File: config.mk
export PLATFORM = ihp-sg13g2
export DESIGN_NAME = rr_arbiter_8
export DESIGN_NICKNAME = d
export VERILOG_FILES = /design/src/rtl/rr_arbiter_8.sv
export SDC_FILE = /design/constraint.sdc
export NUM_CORES = 1
export LEC_CHECK = 0
export ABC_AREA = 1
export BUFFER_PORTS_ARGS = -buffer_cell sg13g2_buf_2
export CAP_MARGIN = 25
export CORE_ASPECT_RATIO = 1.4
export CORE_MARGIN = 22
export CORE_UTILIZATION = 35
export CTS_BUF_LIST = sg13g2_buf_4 sg13g2_buf_8
export DETAILED_ROUTE_END_ITERATION = 8
export PLACE_DENSITY = 0.61
export SLEW_MARGIN = 25
export SYNTH_ARGS = -nofsm -noshare
export SYNTH_HDL_FRONTEND = slang
export SYNTH_SLANG_ARGS = --single-unit
File: constraint.sdc
create_clock -name sys_clk -period 2.17 [get_ports sys_clk]
set_input_delay 0.3255 -clock sys_clk [delete_from_list [all_inputs] [get_ports sys_clk]]
set_output_delay 0.3255 -clock sys_clk [all_outputs]
set_load 0.01 [all_outputs]
File: src/rtl/rr_arbiter_8.sv
// Eight-way round-robin arbiter with registered one-hot grant and a mandatory idle cycle between owners.
// Define ARB_HOLD_LIMIT_EN to compile in the hold limiter (MAX_HOLD bounds a contended grant).
module rr_arbiter_8 #(
  parameter int unsigned MAX_HOLD = 16
) (
  input  logic       sys_clk,
  input  logic       sys_rst_n,
  input  logic [7:0] req,
  output logic [7:0] gnt,
  output logic [2:0] gnt_idx,
  output logic       gnt_valid,
  output logic       hold_expired
);

  typedef enum logic {
    IDLE  = 1'b0,
    GRANT = 1'b1
  } state_t;

  state_t     state;
  state_t     state_nxt;
  logic [2:0] ptr;
  logic [2:0] ptr_nxt;
  logic [2:0] owner_nxt;
  logic [2:0] pick_idx;
  logic       pick_found;
  logic       expire;
  logic [7:0] gnt_nxt;
  logic [2:0] gnt_idx_nxt;
  logic       gnt_valid_nxt;

  if (MAX_HOLD < 2 || MAX_HOLD > 255) begin : g_bad_max_hold
    $error("rr_arbiter_8: MAX_HOLD must lie in 2..255");
  end

  // First set request at or above ptr, wrapping 7 -> 0.
  always_comb begin
    pick_found = 1'b0;
    pick_idx   = ptr;
    for (int k = 0; k < 8; k++) begin
      if (!pick_found && req[ptr + 3'(k)]) begin
        pick_found = 1'b1;
        pick_idx   = ptr + 3'(k);
      end
    end
  end

`ifdef ARB_HOLD_LIMIT_EN
  localparam logic [7:0] HOLD_LAST = 8'(MAX_HOLD - 1);

  logic [7:0] hold_cnt;
  logic [7:0] hold_cnt_nxt;
  logic       hold_expired_nxt;

  assign expire = (hold_cnt == HOLD_LAST) && ((req & ~gnt) != 8'h00);

  // Counter restarts on every new grant and saturates while the owner keeps it.
  always_comb begin
    hold_cnt_nxt = 8'h00;
    if (state == GRANT && state_nxt == GRANT && hold_cnt != HOLD_LAST) begin
      hold_cnt_nxt = hold_cnt + 8'h01;
    end else if (state == GRANT && state_nxt == GRANT) begin
      hold_cnt_nxt = hold_cnt;
    end
  end

  // A release wins over a simultaneous expiry, so the pulse needs the owner still requesting.
  always_comb begin
    hold_expired_nxt = (state == GRANT) && req[gnt_idx] && expire;
  end

  always_ff @(posedge sys_clk or negedge sys_rst_n) begin
    if (!sys_rst_n) begin
      hold_cnt     <= 8'h00;
      hold_expired <= 1'b0;
    end else begin
      hold_cnt     <= hold_cnt_nxt;
      hold_expired <= hold_expired_nxt;
    end
  end
`else
  assign expire       = 1'b0;
  assign hold_expired = 1'b0;
`endif

  always_ff @(posedge sys_clk or negedge sys_rst_n) begin
    if (!sys_rst_n) begin
      state     <= IDLE;
      ptr       <= 3'd0;
      gnt       <= 8'h00;
      gnt_idx   <= 3'd0;
      gnt_valid <= 1'b0;
    end else begin
      state     <= state_nxt;
      ptr       <= ptr_nxt;
      gnt       <= gnt_nxt;
      gnt_idx   <= gnt_idx_nxt;
      gnt_valid <= gnt_valid_nxt;
    end
  end

  // Leaving GRANT always passes through IDLE, which gives the one-cycle gap between owners.
  always_comb begin
    state_nxt = state;
    owner_nxt = gnt_idx;
    ptr_nxt   = ptr;
    case (state)
      IDLE: begin
        if (pick_found) begin
          state_nxt = GRANT;
          owner_nxt = pick_idx;
          ptr_nxt   = pick_idx + 3'd1;
        end
      end
      GRANT: begin
        if (!req[gnt_idx] || expire) begin
          state_nxt = IDLE;
        end
      end
    endcase
  end

  always_comb begin
    gnt_nxt       = 8'h00;
    gnt_idx_nxt   = 3'd0;
    gnt_valid_nxt = 1'b0;
    if (state_nxt == GRANT) begin
      gnt_nxt       = 8'h01 << owner_nxt;
      gnt_idx_nxt   = owner_nxt;
      gnt_valid_nxt = 1'b1;
    end
  end

endmodule

File: ihp-sg13g2_excerpts/config.mk
# Excerpt of ihp-sg13g2/config.mk
# The design's config.mk overrides what is set with ?=.
export DONT_USE_CELLS += \
sg13g2_lgcp_1 \
sg13g2_sighold \
sg13g2_slgcp_1 \
sg13g2_dfrbp_2
export MIN_ROUTING_LAYER    ?= Metal2
export MAX_ROUTING_LAYER    ?= Metal5
File: ihp-sg13g2_excerpts/tech.lef
# Excerpt of ihp-sg13g2/lef/sg13g2_tech.lef
LAYER Metal1
  TYPE ROUTING ;
  DIRECTION HORIZONTAL ;
  PITCH 0.42 ;
  WIDTH 0.16 ;
END Metal1
LAYER Metal2
  TYPE ROUTING ;
  DIRECTION VERTICAL ;
  PITCH 0.48 ;
  WIDTH 0.20 ;
END Metal2
LAYER Metal3
  TYPE ROUTING ;
  DIRECTION HORIZONTAL ;
  PITCH 0.42 ;
  WIDTH 0.20 ;
END Metal3
LAYER Metal4
  TYPE ROUTING ;
  DIRECTION VERTICAL ;
  PITCH 0.48 ;
  WIDTH 0.20 ;
END Metal4
LAYER Metal5
  TYPE ROUTING ;
  DIRECTION HORIZONTAL ;
  PITCH 0.42 ;
  WIDTH 0.20 ;
END Metal5
# Excerpt of ihp-sg13g2/lef/sg13g2_stdcell.lef
SITE CoreSite
  CLASS CORE ;
  SIZE 0.48 BY 3.78 ;
END CoreSite
File: ihp-sg13g2_excerpts/setRC.tcl
# Excerpt of ihp-sg13g2/setRC.tcl
# kohm/um and pF/um, for estimates until the routed wires are extracted.
set_layer_rc -layer Metal2 -resistance 2.53519E-03 -capacitance 1.69121E-04
set_layer_rc -layer Metal3 -resistance 1.54329E-03 -capacitance 1.82832E-04
set_layer_rc -layer Metal4 -resistance 6.31424E-04 -capacitance 1.66454E-04
set_layer_rc -layer Metal5 -resistance 6.84051E-04 -capacitance 8.57431E-05
set_wire_rc -signal -resistance 2.07259E-03 -capacitance 1.73072E-04
set_wire_rc -clock -resistance 2.48603E-03 -capacitance 1.44812E-04
File: ihp-sg13g2_excerpts/cells.lib
/* An excerpt, not the whole library; the values are those that the flow read. It holds, for a
   selection of cell families, the type with the most instances after synthesis (run 1). Some cells
   of the worst setup path after synthesis (run 1) are included. Delay tables are given for some
   arcs of that path. Further tables are examples, with their first few index points only. Other
   cells, attributes and tables are omitted. */
/* ihp-sg13g2/lib/sg13g2_stdcell_typ_1p20V_25C.lib */
library (sg13g2_stdcell_typ_1p20V_25C) {
  delay_model : table_lookup;
  capacitive_load_unit (1,pf);
  leakage_power_unit : "1pW";
  time_unit : "1ns";
  voltage_unit : "1V";
  nom_temperature : 25;
  nom_voltage : 1.2;
  operating_conditions (sg13g2_stdcell_typ_1p20V_25C) {
    process : 1;
    temperature : 25;
    voltage : 1.2;
  }
  power_lut_template (POWER_7x7ds1) {
    variable_1 : input_transition_time;
    variable_2 : total_output_net_capacitance;
  }
  lu_table_template (TIMING_DELAY_7x7ds1) {
    variable_1 : input_net_transition;
    variable_2 : total_output_net_capacitance;
  }
  power_lut_template (passive_POWER_7x1ds1) {
    variable_1 : input_transition_time;
  }
  cell (sg13g2_a21oi_1) {
    area : 9.072;
    cell_leakage_power : 114.477;
    pin (Y) {
      direction : "output";
      function : "!((A1*A2)+B1)";
      max_capacitance : 0.3;
    }
    pin (A1) {
      direction : "input";
      capacitance : 0.00301392;
      rise_capacitance : 0.00298592;
      fall_capacitance : 0.00304192;
    }
    pin (A2) {
      direction : "input";
      capacitance : 0.00304949;
      rise_capacitance : 0.00309582;
      fall_capacitance : 0.00300316;
    }
    pin (B1) {
      direction : "input";
      capacitance : 0.00287829;
      rise_capacitance : 0.0029488;
      fall_capacitance : 0.00280779;
    }
  }
  cell (sg13g2_dfrbpq_1) {
    area : 48.9888;
    cell_leakage_power : 510.516;
    pin (Q) {
      direction : "output";
      function : "IQ";
      max_capacitance : 0.3;
    }
    pin (CLK) {
      direction : "input";
      capacitance : 0.00276968;
      rise_capacitance : 0.00296935;
      fall_capacitance : 0.00253673;
      internal_power () {
        rise_power (passive_POWER_7x1ds1) {
          index_1 ("0.0186, 0.0966, 0.174");
          values ( \
            "0.0110468, 0.0106605, 0.0106869" \
          );
        }
      }
    }
    pin (D) {
      direction : "input";
      capacitance : 0.00141962;
      rise_capacitance : 0.00140953;
      fall_capacitance : 0.00142972;
    }
    pin (RESET_B) {
      direction : "input";
      capacitance : 0.00508666;
      rise_capacitance : 0.00509659;
      fall_capacitance : 0.00507838;
    }
    ff (IQ,IQN) {
      clear : "RESET_B'";
      clocked_on : "CLK";
      next_state : "D";
    }
  }
  cell (sg13g2_inv_1) {
    area : 5.4432;
    cell_leakage_power : 63.0032;
    pin (Y) {
      direction : "output";
      function : "!(A)";
      max_capacitance : 0.3;
    }
    pin (A) {
      direction : "input";
      capacitance : 0.00286745;
      rise_capacitance : 0.0029192;
      fall_capacitance : 0.00281571;
    }
  }
  cell (sg13g2_nand2_1) {
    area : 7.2576;
    cell_leakage_power : 81.2456;
    pin (Y) {
      direction : "output";
      function : "!(A*B)";
      max_capacitance : 0.3;
      internal_power () {
        related_pin : "B";
        rise_power (POWER_7x7ds1) {
          index_1 ("0.0186, 0.0966, 0.174");
          index_2 ("0.001, 0.0234, 0.039");
          values ( \
            "0.00191815, 0.00206323, 0.00203896", \
            "0.00176814, 0.00192937, 0.00193448", \
            "0.00188254, 0.00186873, 0.00190522" \
          );
        }
      }
    }
    pin (A) {
      direction : "input";
      capacitance : 0.00288593;
      rise_capacitance : 0.00292764;
      fall_capacitance : 0.00284422;
    }
    pin (B) {
      direction : "input";
      capacitance : 0.00297812;
      rise_capacitance : 0.00309603;
      fall_capacitance : 0.0028602;
    }
  }
  cell (sg13g2_nand3_1) {
    area : 9.072;
    pin (Y) {
      direction : "output";
      function : "!(A*B*C)";
      max_capacitance : 0.3;
      timing () {
        related_pin : "B";
        timing_sense : negative_unate;
        timing_type : combinational;
        cell_fall (TIMING_DELAY_7x7ds1) {
          index_1 ("0.0186, 0.0966, 0.174, 0.3294, 0.6408, 1.263, 2.5074");
          index_2 ("0.001, 0.0234, 0.039, 0.0648, 0.108, 0.18, 0.3");
          values ( \
            "0.0533148, 0.188643, 0.281644, 0.435409, 0.692412, 1.12095, 1.83511", \
            "0.0793009, 0.223065, 0.316535, 0.470481, 0.727995, 1.15692, 1.87092", \
            "0.0964369, 0.254611, 0.349713, 0.504202, 0.761771, 1.19054, 1.9057", \
            "0.119542, 0.308527, 0.411013, 0.569884, 0.82877, 1.25777, 1.97299", \
            "0.151558, 0.395689, 0.514605, 0.689952, 0.960926, 1.39386, 2.10871", \
            "0.19783, 0.52577, 0.675432, 0.886294, 1.19177, 1.65365, 2.38264", \
            "0.268195, 0.709684, 0.911292, 1.18024, 1.55747, 2.09096, 2.88425" \
          );
        }
      }
    }
    pin (A) {
      direction : "input";
      capacitance : 0.00287977;
      rise_capacitance : 0.00291574;
      fall_capacitance : 0.0028438;
    }
    pin (B) {
      direction : "input";
      capacitance : 0.00300949;
      rise_capacitance : 0.00311491;
      fall_capacitance : 0.00290407;
    }
    pin (C) {
      direction : "input";
      capacitance : 0.00297917;
      rise_capacitance : 0.00310025;
      fall_capacitance : 0.00285809;
    }
  }
  cell (sg13g2_nor2_1) {
    area : 7.2576;
    cell_leakage_power : 82.9235;
    pin (Y) {
      direction : "output";
      function : "!(A+B)";
      max_capacitance : 0.3;
    }
    pin (A) {
      direction : "input";
      capacitance : 0.00304068;
      rise_capacitance : 0.00301218;
      fall_capacitance : 0.00306918;
    }
    pin (B) {
      direction : "input";
      capacitance : 0.00291906;
      rise_capacitance : 0.00299277;
      fall_capacitance : 0.00284534;
    }
  }
  cell (sg13g2_nor2_2) {
    area : 10.8864;
    pin (Y) {
      direction : "output";
      function : "!(A+B)";
      max_capacitance : 0.3;
      timing () {
        related_pin : "B";
        timing_sense : negative_unate;
        timing_type : combinational;
        cell_rise (TIMING_DELAY_7x7ds1) {
          index_1 ("0.0186, 0.0966, 0.174, 0.3294, 0.6408, 1.263, 2.5074");
          index_2 ("0.001, 0.0234, 0.039, 0.0648, 0.108, 0.18, 0.3");
          values ( \
            "0.0310609, 0.0993172, 0.144975, 0.219761, 0.344584, 0.552478, 0.899323", \
            "0.0515849, 0.133242, 0.179925, 0.255235, 0.380412, 0.588677, 0.935714", \
            "0.062146, 0.161613, 0.212425, 0.289809, 0.415365, 0.623506, 0.970105", \
            "0.0767924, 0.204997, 0.266687, 0.354271, 0.486423, 0.696637, 1.04305", \
            "0.0960221, 0.26652, 0.346924, 0.456857, 0.612191, 0.839146, 1.19266", \
            "0.121341, 0.34647, 0.454533, 0.599503, 0.797765, 1.07213, 1.46405", \
            "0.153764, 0.45101, 0.594452, 0.790402, 1.05603, 1.41106, 1.90204" \
          );
        }
      }
    }
    pin (A) {
      direction : "input";
      capacitance : 0.00580332;
      rise_capacitance : 0.0057576;
      fall_capacitance : 0.00584904;
    }
    pin (B) {
      direction : "input";
      capacitance : 0.00560432;
      rise_capacitance : 0.00575112;
      fall_capacitance : 0.00545751;
    }
  }
  cell (sg13g2_xnor2_1) {
    area : 14.5152;
    pin (Y) {
      direction : "output";
      function : "!(A^B)";
      max_capacitance : 0.3;
      timing () {
        related_pin : "B";
        timing_sense : non_unate;
        timing_type : combinational;
        cell_rise (TIMING_DELAY_7x7ds1) {
          index_1 ("0.0186, 0.0966, 0.174, 0.3294, 0.6408, 1.263, 2.5074");
          index_2 ("0.001, 0.0234, 0.039, 0.0648, 0.108, 0.18, 0.3");
          values ( \
            "0.04714, 0.18021, 0.270233, 0.418857, 0.667403, 1.08137, 1.77114", \
            "0.0754391, 0.216223, 0.306536, 0.455278, 0.70431, 1.11826, 1.80917", \
            "0.0931871, 0.250497, 0.341779, 0.490536, 0.739384, 1.15429, 1.84316", \
            "0.117208, 0.310498, 0.410206, 0.56315, 0.812356, 1.22616, 1.91621", \
            "0.149833, 0.402467, 0.524303, 0.697577, 0.959387, 1.37655, 2.06584", \
            "0.191337, 0.52849, 0.685582, 0.903255, 1.20989, 1.66133, 2.36013", \
            "0.243792, 0.692733, 0.905899, 1.19166, 1.58563, 2.13011, 2.91259" \
          );
        }
      }
    }
    pin (A) {
      direction : "input";
      capacitance : 0.00562179;
      rise_capacitance : 0.00565498;
      fall_capacitance : 0.0055886;
    }
    pin (B) {
      direction : "input";
      capacitance : 0.00508831;
      rise_capacitance : 0.00510961;
      fall_capacitance : 0.00506701;
    }
  }
}
**Word level (Yosys, flattened, before mapping)**

Cells that the tools add are included.

- Register bits after elaboration: 16
- Input port bits: 10
- Output and inout port bits: 13

- Add/subtract/negate cells: 8
- $lt $le $gt $ge: 9
- Shift operators: 1
- Muxes and demuxes: 41
- Bitwise gates (word level): 1
- Reduce and logical (&&, ||, !) cells: 15

Operator list:

| kind | count |
|---|---|
| 3-bit by 4-bit less-than comparator with 1-bit output (second input constant) | 9 |
| 3-bit 2-to-1 mux | 10 |
| 1-bit binary-select mux with 3-bit select | 9 |
| 1-bit 2-to-1 mux | 20 |
| 3-bit adder (second input constant) | 4 |
| 8-bit 2-to-1 mux | 1 |
| 1-bit by 3-bit << shifter with 8-bit output (first input constant) | 1 |
| 1-bit logical AND | 7 |
| 1-bit zero test | 7 |
| 3-bit by 1-bit adder with 3-bit output (second input constant) | 2 |
| 3-bit by 2-bit adder with 3-bit output (second input constant) | 2 |
| 1-bit case mux with 2 select lines | 1 |
| 2-bit AND reduction | 1 |
| 1-bit inverter | 1 |

**Longest topological paths before layout**

Gate-level depths: netlist (run 1).

- Word-level depth: 28
- Mapped depth: 21
- Depth with buffers taken out: 20

**Worst setup path before layout (run 1)**

Ideal clock, no wire load.

- Kind: register -> register
- From: register ptr[1]
- To: register gnt[2]
- Arrival: 1.527 ns
- Setup slack: 0.519 ns
- Stages on the path, launching flop included: 16
- Path buffers: 1
- Period minus slack after synthesis: 1.651 ns
- Cell sequence: dfrbpq_1 buf_8 xnor2_1 nand2_1 nand3_1 nand2_2 nor2_2 nor2b_2 nand2_2 nor2_2 nand2b_2 nand3_1 nand3_1 nand2_1 nand3_1 nor2_1

- Cells in the longest elaborated chain, start to end: 28

RTL lines:

| what | line | text |
|---|---|---|
| start, declared | 22 | `logic [2:0] ptr;` |
| start signal, assigned | 95 | `ptr <= ptr_nxt;` |
| parallel branches: the longest is 27 deep, another holds 3-bit by 1-bit adder with 3-bit output | n/a |  |
| 8-bit 2-to-1 mux * | 127 | `if (state_nxt == GRANT) begin` |
| named net gnt_nxt[2] | 28 | `logic [7:0] gnt_nxt;` |
| end signal, assigned | 96 | `gnt <= gnt_nxt;` |
| end, declared | 9 | `output logic [7:0] gnt,` |

Mark *: on every way through the listed nets, which the timed path passes. The select of a mux whose other input is x is not followed.
A chain may end at the register's enable or synchronous reset.

**Worst setup path in the final report (run 1)**

- From: register ptr[0]
- To: register gnt[2]

Same word-level chain as after synthesis.

**The excerpt's cells in the synthesized netlist (run 1)**

Cells by type:

| cell type | count | area (um^2) |
|---|---|---|
| nand2_1 | 85 | 616.9 |
| nand3_1 | 36 | 326.6 |
| inv_1 | 23 | 125.2 |
| nor2_1 | 17 | 123.4 |
| dfrbpq_1 | 15 | 734.8 |
| a21oi_1 | 7 | 63.5 |
| xnor2_1 | 6 | 87.1 |
| nor2_2 | 5 | 54.4 |
| types not in the excerpt (19) | 34 | 424.5 |
| total | 228 | 2556.4 |

**Cell delays on the worst setup path before layout (run 1)**

Ideal clock, no wire load.

- Kind: register -> register
- Clock arrival at the launching flip-flop: 0.0000 ns

Arcs:

| cell type | pins | edges | input transition (ns) | fanout | output load (pF) | cell delay (ns) |
|---|---|---|---|---|---|---|
| dfrbpq_1 | CLK to Q | rise to rise | 0.0000 | 3 | 0.0204 | 0.2038 |
| buf_8 | A to X | rise to rise | 0.0917 | 10 | 0.0347 | 0.1047 |
| xnor2_1 | B to Y | rise to rise | 0.0338 | 5 | 0.0155 | 0.1396 |
| nand2_1 | B to Y | rise to fall | 0.1569 | 2 | 0.0058 | 0.0963 |
| nand3_1 | B to Y | fall to rise | 0.0608 | 2 | 0.0089 | 0.0698 |
| nand2_2 | B to Y | rise to fall | 0.0618 | 4 | 0.0145 | 0.0782 |
| nor2_2 | B to Y | fall to rise | 0.0609 | 2 | 0.0058 | 0.0585 |
| nor2b_2 | B_N to Y | rise to rise | 0.0496 | 4 | 0.0144 | 0.1334 |
| nand2_2 | A to Y | rise to fall | 0.0833 | 1 | 0.0055 | 0.0566 |
| nor2_2 | B to Y | fall to rise | 0.0419 | 3 | 0.0144 | 0.0804 |
| nand2b_2 | B to Y | rise to fall | 0.0797 | 5 | 0.0130 | 0.0748 |
| nand3_1 | A to Y | fall to rise | 0.0607 | 2 | 0.0062 | 0.0556 |
| nand3_1 | B to Y | rise to fall | 0.0466 | 4 | 0.0116 | 0.1283 |
| nand2_1 | A to Y | fall to rise | 0.1296 | 3 | 0.0092 | 0.0833 |
| nand3_1 | B to Y | rise to fall | 0.0672 | 2 | 0.0059 | 0.1004 |
| nor2_1 | A to Y | fall to rise | 0.0817 | 1 | 0.0014 | 0.0636 |

- Arrival: 1.5274 ns
- Required time: 2.0460 ns
- Setup slack: 0.5186 ns

==> results of run 1 <==
cell usage in the layout, fill, tap and decap left out, types with 2 or more instances in the layout:
cell type and n:
nand2_1 85, nand3_1 36, inv_1 24, buf_2 22
nor2_1 17, dfrbpq_1 13, buf_1 11, a21oi_1 7
xnor2_1 6, nor2_2 5, o21ai_1 5, buf_4 5
nor2b_1 4, and3_1 3, nand2_2 3, a22oi_1 2
and2_1 2, nand2b_1 2, dfrbpq_2 2
kinds of logic (layout without fill, tap and decap cells):
logic type      after synthesis  in the layout  synth area share [%]
other cells                   1              1                 0.284
mux                           1              1                 0.781
xor+xnor                      6              6                  3.41
buf+inv                      30             64                  10.1
simple gates                160            160                  51.0
flops                        15             15                  28.7
compound gates               15             15                  5.67
registers in the layout (all words and copies together), names as in the netlist:
name,count
gnt,8
gnt_idx,3
gnt_valid,1
ptr,3
area by class of cell:
| cell class | instances | area share, % |
|---|---|---|
| clock buffers | 5 | 2.59 |
| clock inverters | 1 | 0.194 |
| inverters | 25 | 5.11 |
| multi-input cells | 182 | 55.5 |
| flip-flops and latches | 15 | 26.3 |
| tie cells | 1 | 0.259 |
| repair buffers | 33 | 9.97 |
metrics by stage:
stage	hold WS (ns)	setup slack (ns)	std cells	area [um2]
floorplan	0.395	0.519	228	2560
global placement	0.388	0.0450	254	2710
detailed placement	0.389	0.0634	254	2710
CTS	0.352	0.0441	260	2780
global route	0.346	0.00246	262	2800
finish	0.355	0.181	262	2800
critical path, cell delays in order, from the launching register on:
cell and delay, ns:
dfrbpq_2 0.25, buf_1 0.11, nor2_2 0.06, nor2_2 0.15
nand2_1 0.11, nand3_1 0.08, nand2_2 0.09, nor2_2 0.07
nor2b_2 0.14, nand2_2 0.06, nor2_2 0.09, nand2b_2 0.09
nand3_1 0.07, nand3_1 0.12, nand2_1 0.14, nand3_1 0.15
nor2_1 0.08
timing repair:
action / CTS / global route
setup buffers: 0 / 2
resized for setup: 0 / 3
setup endpoints to repair: 0 / 9
metal layers:
metal | vias up | routed length [um] | track usage (%)
Metal2 | 633 | 3010 | 12.9
Metal5 | - | 0 | 0
Metal3 | 42 | 1870 | 5.88
Metal4 | 0 | 294 | 0.309
Metal1 | 796 | - | -
worst max path at each step:
stage	slack, ns	from	end
2_1_floorplan	0.52	ptr[1]	gnt[2]
3_3_place_gp	0.04	ptr[0]	gnt[0]
3_5_place_dp	0.06	ptr[0]	gnt[2]
4_1_cts	0.04	ptr[0]	gnt[2]
5_1_grt	0.002	ptr[0]	gnt[2]
6_report	0.18	ptr[0]	gnt[2]
==> results.md, run 1 <==
* Critical Path AT at 2.04 ns
* DRC violations left at 0
* Worst slew pin tran at 0.221 ns
* Gr usage total at 4.53%
* Crit Path Category: reg2reg
* Top FF cell, synth: dfrbpq_1
* Cell row count at 26
* Routed Antenna Nets at 0
* Yosys cell types at 27
* Worst r2r dst: gnt[2]
* Tapcell Cnt at 0
* R2R Path Start: ptr[0]
* Clock tree sinks at 15
* Vias at 1471
* Largest net degree at the start of global routing at 9
* Yosys top cell area share at 28.7%
* Post-synthesis cell count at 228
* Syn Area/Cell at 11.2 um2
* Final Hold Vio Count at 0
* Initial core utilization at 36.1%
* Run status: complete, no violations
* Crit start category: flip-flop
* Rel. slew slack at 91.2%
* Synth Cell Area at 2560 um2
* Die width at 116 um
* Gpl congestion at 0.493
* # setup viols final at 0
* Seq/Total Area, Yosys at 28.7%
* Post-layout nets at 273
* Layout area overhead at 9.65%
* Vias per cell at 5.61
* Fillers at 494
* Max-fanout violation count at 0
* Hold Crit Class: in2async
* Gr ovfl total at 0
* Root Driver: buf_4
* ANT cells at 0
* Flop2flop setup slack at 0.18 ns
* Routed WL per cell at 19.7 um
* Vias in the first global route at 1447
* Worst-Skew Late Latency at 0.18 ns
* Area of the multi-input gates at 1560 um2
* Synth top cells by count: nand2_1, nand3_1, inv_1, nor2_1, dfrbpq_1
* RSZ-0062 raised after global routing: false
* Endpoint class of the critical path: flip-flop
* Core Region at 7080 um2
* Net Count, Synth at 238
* CTS tree: done
* Io pins at 23
* CTS Hold Buffers Added at 0
* Initial antenna violation count at 0
* Largest area contributor in the netlist: dfrbpq_1
* CTS buffer count at 5
* Peak Freq at 0.503 GHz
* Most common cell in the netlist: nand2_1
* Setup TNS at 0 ns
* Critical path fanouts, max at 8
* DIE AREA at 16900 um2
* Ratio of final minimum period to clock period at 91.7%
* Post-synthesis register bit count at 15
* Reg area at 738 um2
* Tmin final at 1.99 ns
* Routed wire length at 5.17 mm
* Pre-antenna DRT Iters at 4
* Worst Reg2Reg Path Length in Cells at 16
* Critical Path RT at 2.23 ns
* CTS max path bufs at 2
* Number of synthesis warnings at 1
* First-pass GRT wire length at 8.63 mm
* Fraction of layout cells with a size suffix above 1 at 16.4%
* H-Tree Depth at 2
* Initial DRC count at 60
* Layout Utilization at 39.6%
* Area contributors post-synth: dfrbpq_1, nand2_1, nand3_1, inv_1, nor2_1
* Clock slew at reported path FFs at 0.04 ns
* Clock skew at 0.00327 ns
* I/O Buffers at 21
* Final Slew Violations at 0
* Die height at 145 um
* Maxcap violations at 0
* Post-DP HPWL at 4.50 mm
Power of run 1 is left out: the tool's default activity adds up to more than one toggle a clock period on the data nets, which glitch-free logic cannot reach.
==> run 2, diff against run 1 <==
ABC_AREA = default   (was 1)
CTS_CLUSTER_DIAMETER = 200   (was default)
SETUP_SLACK_MARGIN = 0.1   (was default)
==> run 2 against run 1 <==
  * Register-to-register slack better by 0.04 ns
  * Cell area down 1.7%
  * First-iteration DRC count up 50%
  * Sequential cell count unchanged
  * Worst setup slack better by 0.043 ns
  * Via count down 9.6%
  * Critical path depth down 6
  * Synthesized area up 0.85%
  * Cell count down 27%
  * Die area up 0.56%
  * Sequential share of layout area up 0.47 points
  * Count of clock-buffer cells in the layout unchanged
==> results.md, run 2 <==
* Critical path fanouts, max at 8
* Yosys cell types at 37
* Endpoint class of the critical path: flip-flop
* Worst path cell trace: buf_8 -> buf_1 -> xnor2_1 -> a22oi_1 -> and4_2 -> a221oi_1 -> a21o_2 -> a21oi_2 -> a21o_1 -> nor3_1
* I/O Buffers at 21
* Tmin final at 1.95 ns
* Clock slew at reported path FFs at 0.03 ns
* Routed length on Metal3 at 1.99 mm
* Number of synthesis warnings at 1
* # setup viols final at 0
* Synth top cells by count: dfrbpq_1, o21ai_1, and2_1
* CTS tree: done
* Vias at 1330
* DR WL Metal4 at 284 um
* Net Count, Synth at 170
* Top Registers: gnt: 8 flops, gnt_idx: 3 flops, ptr: 3 flops
* Synth Cell Area at 2580 um2
* Critical path buffers and inverters at 2
* ANT cells at 0
* Vias per cell at 7.00
* Root Driver: buf_4
* Gr usage total at 4.02%
* Vias in the first global route at 1183
* Post-DP HPWL at 4.03 mm
* Worst slew pin tran at 0.262 ns
* Ratio of final minimum period to clock period at 89.7%
* Most common cell after layout, fill and taps aside: buf_2
* Max-fanout violation count at 0
* Top FF cell, synth: dfrbpq_1
* CP top delay family: compound AO/OA/AOI/OAI gates
* Die height at 146 um
* Yosys top cell area share at 28.5%
* Post-synthesis cell count at 160
* Core Region at 7080 um2
* Gpl congestion at 0.519
* CTS buffer count at 5
* Critical Path RT at 2.21 ns
* Commonest cells after routing, fill and taps aside: buf_2, o21ai_1, dfrbpq_1, and2_1, inv_1
* Crit Path Category: reg2reg
* Routed wire length at 5.01 mm
* Initial core utilization at 36.4%
* Fraction of layout cells with a size suffix above 1 at 23.2%
* Run status: complete, no violations
* Most common cell in the netlist: dfrbpq_1
* H-Tree Depth at 2
* Gr ovfl total at 0
* Die width at 117 um
* Largest Register: gnt
* Initial DRC count at 90
* Layout area overhead at 6.83%
* Seq/Total Area, Yosys at 28.5%
* Routed Antenna Nets at 0
* Setup TNS at 0 ns
* Final Slew Violations at 0
* Pre-antenna DRT Iters at 4
* Syn Area/Cell at 16.1 um2
* Clock skew at 0.00197 ns
* Io pins at 23
* First-pass GRT wire length at 7.62 mm
* Worst-Skew Late Latency at 0.18 ns
* Clock tree sinks at 15
* RSZ-0062 raised after global routing: false
* Critical Path AT at 1.99 ns
* DRC violations left at 0
* Tapcell Cnt at 0
* Area contributors post-synth: dfrbpq_1, mux4_1, o21ai_1, and2_1, buf_16
* Final Hold Vio Count at 0
* Initial antenna violation count at 0
* Maxcap violations at 0
* Routed WL per cell at 26.4 um
* Crit path largest cell delay at 0.26 ns
* Crit start category: flip-flop
* Peak Freq at 0.514 GHz
* Metal2 WL at 2.73 mm
* CTS max path bufs at 2
* Largest net degree at the start of global routing at 9
* Post-synthesis register bit count at 15
* Max reg flops at 8
* Cell row count at 26
* Critical Path Slowest Stage Cell: a221oi_1
* DIE AREA at 17000 um2
* DR top layer: Metal5
* Rel. slew slack at 89.5%
* Post-layout nets at 201
* Largest area contributor in the netlist: dfrbpq_1
* Hold Crit Class: reg2reg
==> run 2: changes by cell type after synthesis, moves of 9 or more <==
cell	delta
nand2_1	-76
nand3_1	-30
inv_1	-14
nor2_1	-10
and2_1	+9
mux4_1	+9
nor3_1	+9
==> run 2: worst paths after layout <==
kind	slack, ns	depth (start not counted)	startpoint	end
min in group asynchronous	0.39	1	sys_rst_n	gnt_idx[0]
hold reg to reg	0.36	1	ptr[0]	ptr[0]
setup reg to reg	0.22	10	ptr[1]	gnt[3]
setup / recovery	0.22	10	ptr[1]	gnt[3]
max in group asynchronous	1.50	2	sys_rst_n	gnt[0]
hold / removal	0.36	1	ptr[0]	ptr[0]
==> run 2: routing by layer <==
metal | up-vias | GRT usage (%)
Metal1 | 661 | -
Metal2 | 616 | 11.1
Metal3 | 51 | 5.69
Metal4 | 2 | 0
Metal5 | - | 0
==> run 2: worst reg2reg max path, stage delays in order (launching register included) <==
cell      delay, ns
dfrbpq_2       0.25
buf_8          0.12
buf_1          0.16
xnor2_1        0.18
a22oi_1        0.14
and4_2         0.16
a221oi_1       0.26
a21o_2         0.20
a21oi_2        0.07
a21o_1         0.15
nor3_1         0.12
==> run 2: metrics by stage <==
| stage | instance area [um2] | hold slack (ns) | cells | setup WS, ns | util (%) |
|---|---|---|---|---|---|
| final | 2750 | 0.359 | 190 | 0.224 | 38.9 |
| after global routing | 2750 | 0.384 | 190 | 0.112 | 38.9 |
| after CTS | 2740 | 0.387 | 189 | 0.140 | 38.8 |
| after detailed placement | 2670 | 0.395 | 183 | 0.147 | 37.7 |
| after global placement | 2670 | 0.403 | 183 | 0.141 | 37.7 |
| after floorplan | 2580 | 0.390 | 160 | 0.520 | - |
==> run 2: layout make-up <==
class	count	area (um2)
sequential	15	738
inverter	10	56.2
multi-input combinational	125	1580
clock inverter	1	5.44
clock buffer	5	72.6
fill	449	4320
tie	1	7.26
timing repair buffer	33	298
==> run 2: kinds of logic after synthesis <==
| kind of cell | count (synthesis) | synth area share [%] |
|---|---|---|
| AND/OR/NAND/NOR | 66 | 24.1 |
| AO/OA/AOI/OAI | 37 | 15.5 |
| buffers and inverters | 19 | 10.1 |
| flip-flops | 15 | 28.5 |
| multiplexers | 14 | 17.0 |
| XOR/XNOR | 8 | 4.50 |
| other | 1 | 0.282 |
==> run 2: repair_timing <==
item,in CTS,in global routing
setup buffers,0,1
endpoints found under the setup margin,0,13
hold buffers,0,0
gates resized for setup,0,2
Power of run 2 is left out for the same reason.
==> run 3, diff against run 2 <==
PLACE_DENSITY = 0.57   (was 0.61)
==> run 3 against run 2 <==
  * Die area is the same
  * Register-to-register slack is essentially flat
  * Worst setup slack lost 0.0098 ns
  * Critical path type unchanged
==> results.md, run 3 (same netlist as run 2, synthesis figures left out) <==
* Maxcap violations at 0
* Clock slew at reported path FFs at 0.03 ns
* Hold Startpoint: ptr[0]
* Crit Path Category: reg2reg
* Tmin final at 1.96 ns
* # setup viols final at 0
* ANT cells at 0
* Metal2 WL at 3.14 mm
* Core Region at 7080 um2
* Vias at 1369
* Root Driver: buf_4
* Top Registers: gnt: 8 flops, gnt_idx: 3 flops, ptr: 3 flops
* Max-fanout violation count at 0
* Largest net degree at the start of global routing at 9
* DIE AREA at 17000 um2
* Final Hold Vio Count at 0
* Run status: complete, no violations
* DRC violations left at 0
* Worst-Skew Late Latency at 0.18 ns
* Die width at 117 um
* Crit path largest cell delay at 0.30 ns
* Commonest cells after routing, fill and taps aside: buf_2, buf_1, dfrbpq_1, o21ai_1, and2_1
* Peak Freq at 0.511 GHz
* Hold Crit Class: reg2reg
* I/O Buffers at 21
* H-Tree Depth at 2
* Fraction of layout cells with a size suffix above 1 at 22.2%
* Crit start category: flip-flop
* Setup TNS at 0 ns
* Critical Path Slowest Stage Cell: mux4_1
* Gr usage total at 4.48%
* Routed length on Metal3 at 2.11 mm
* Routed Antenna Nets at 0
* Worst path cell trace: buf_1 -> mux4_1 -> a22oi_1 -> and4_2 -> a221oi_1 -> nand3_1 -> buf_2 -> nand4_1 -> xor2_1 -> o21ai_1
* Gpl congestion at 0.529
* Post-layout nets at 209
* CP top delay family: simple AND/OR/NAND/NOR gates
* Endpoint class of the critical path: flip-flop
* Routed WL per cell at 27.4 um
* CTS max path bufs at 2
* Critical path buffers and inverters at 2
* Vias per cell at 6.91
* Worst slew pin tran at 0.253 ns
* CTS buffer count at 5
* Initial antenna violation count at 0
* Clock skew at 0.00209 ns
* Layout area overhead at 9.29%
* Routed wire length at 5.42 mm
* First-pass GRT wire length at 8.55 mm
* Cell row count at 26
* Final Slew Violations at 0
* Fillers at 471
* Die height at 146 um
* Critical Path AT at 2.00 ns
* Post-DP HPWL at 4.41 mm
* Critical Path RT at 2.21 ns
* Initial DRC count at 149
* Initial core utilization at 36.4%
* Most common cell after layout, fill and taps aside: buf_2
* Ratio of final minimum period to clock period at 90.1%
* CTS tree: done
* Tapcell Cnt at 0
* Vias in the first global route at 1293
* Io pins at 23
* Rel. slew slack at 89.9%
* Clock tree sinks at 15
* DR WL Metal4 at 161 um
* Max reg flops at 8
* Largest Register: gnt
* Gr ovfl total at 0
* R2R Path Start: ptr[1]
* Critical path fanouts, max at 7
* Critical path startpoint: ptr[1]
* Pre-antenna DRT Iters at 4
* RSZ-0062 raised after global routing: false
==> run 3: area by class of cell <==
type | count | area [um2] | area share, %
Tie cell | 1 | 7.26 | 0.258
Sequential cell | 15 | 737 | 26.1
Multi-Input combinational cell | 125 | 1580 | 56.0
Clock buffer | 5 | 72.6 | 2.58
Clock inverter | 1 | 5.44 | 0.193
Timing Repair Buffer | 41 | 363 | 12.9
Inverter | 10 | 56.2 | 2.00
==> run 3: metal layers <==
metal | track usage [%] | part of all wire [%] | vias up
Metal4 | 0 | 3.0 | 3
Metal5 | 0 | 0.092 | -
Metal1 | - | - | 683
Metal3 | 6.11 | 39 | 36
Metal2 | 12.7 | 58 | 647
==> run 3: metrics by stage <==
step,setup slack (ns),util [%],area [um2],hold WS [ns],std cells
finish,0.214,39.8,2820,0.355,198
global route,0.0805,39.8,2820,0.390,198
CTS,0.102,39.1,2770,0.367,192
detailed placement,0.141,38.0,2690,0.351,186
global placement,0.181,38.0,2690,0.345,186
floorplan,0.520,-,2580,0.390,160
==> run 3: path summary, 6_finish.rpt <==
path,slack (ns),end,cells past startpoint
worst max-delay path,0.21,ptr[2],10
worst min-delay path,0.35,ptr[0],1
worst max register to register,0.21,ptr[2],10
worst min register to register,0.35,ptr[0],1
max in group asynchronous,1.48,gnt_idx[0],2
min in group asynchronous,0.40,gnt[6],1
==> run 3: timing repair <==
action | 4_1_cts | 5_1_grt
resized for setup | 0 | 2
setup endpoints to repair | 0 | 13
setup buffers | 0 | 6
hold buffers | 0 | 0
Power of run 3 is left out for the same reason.
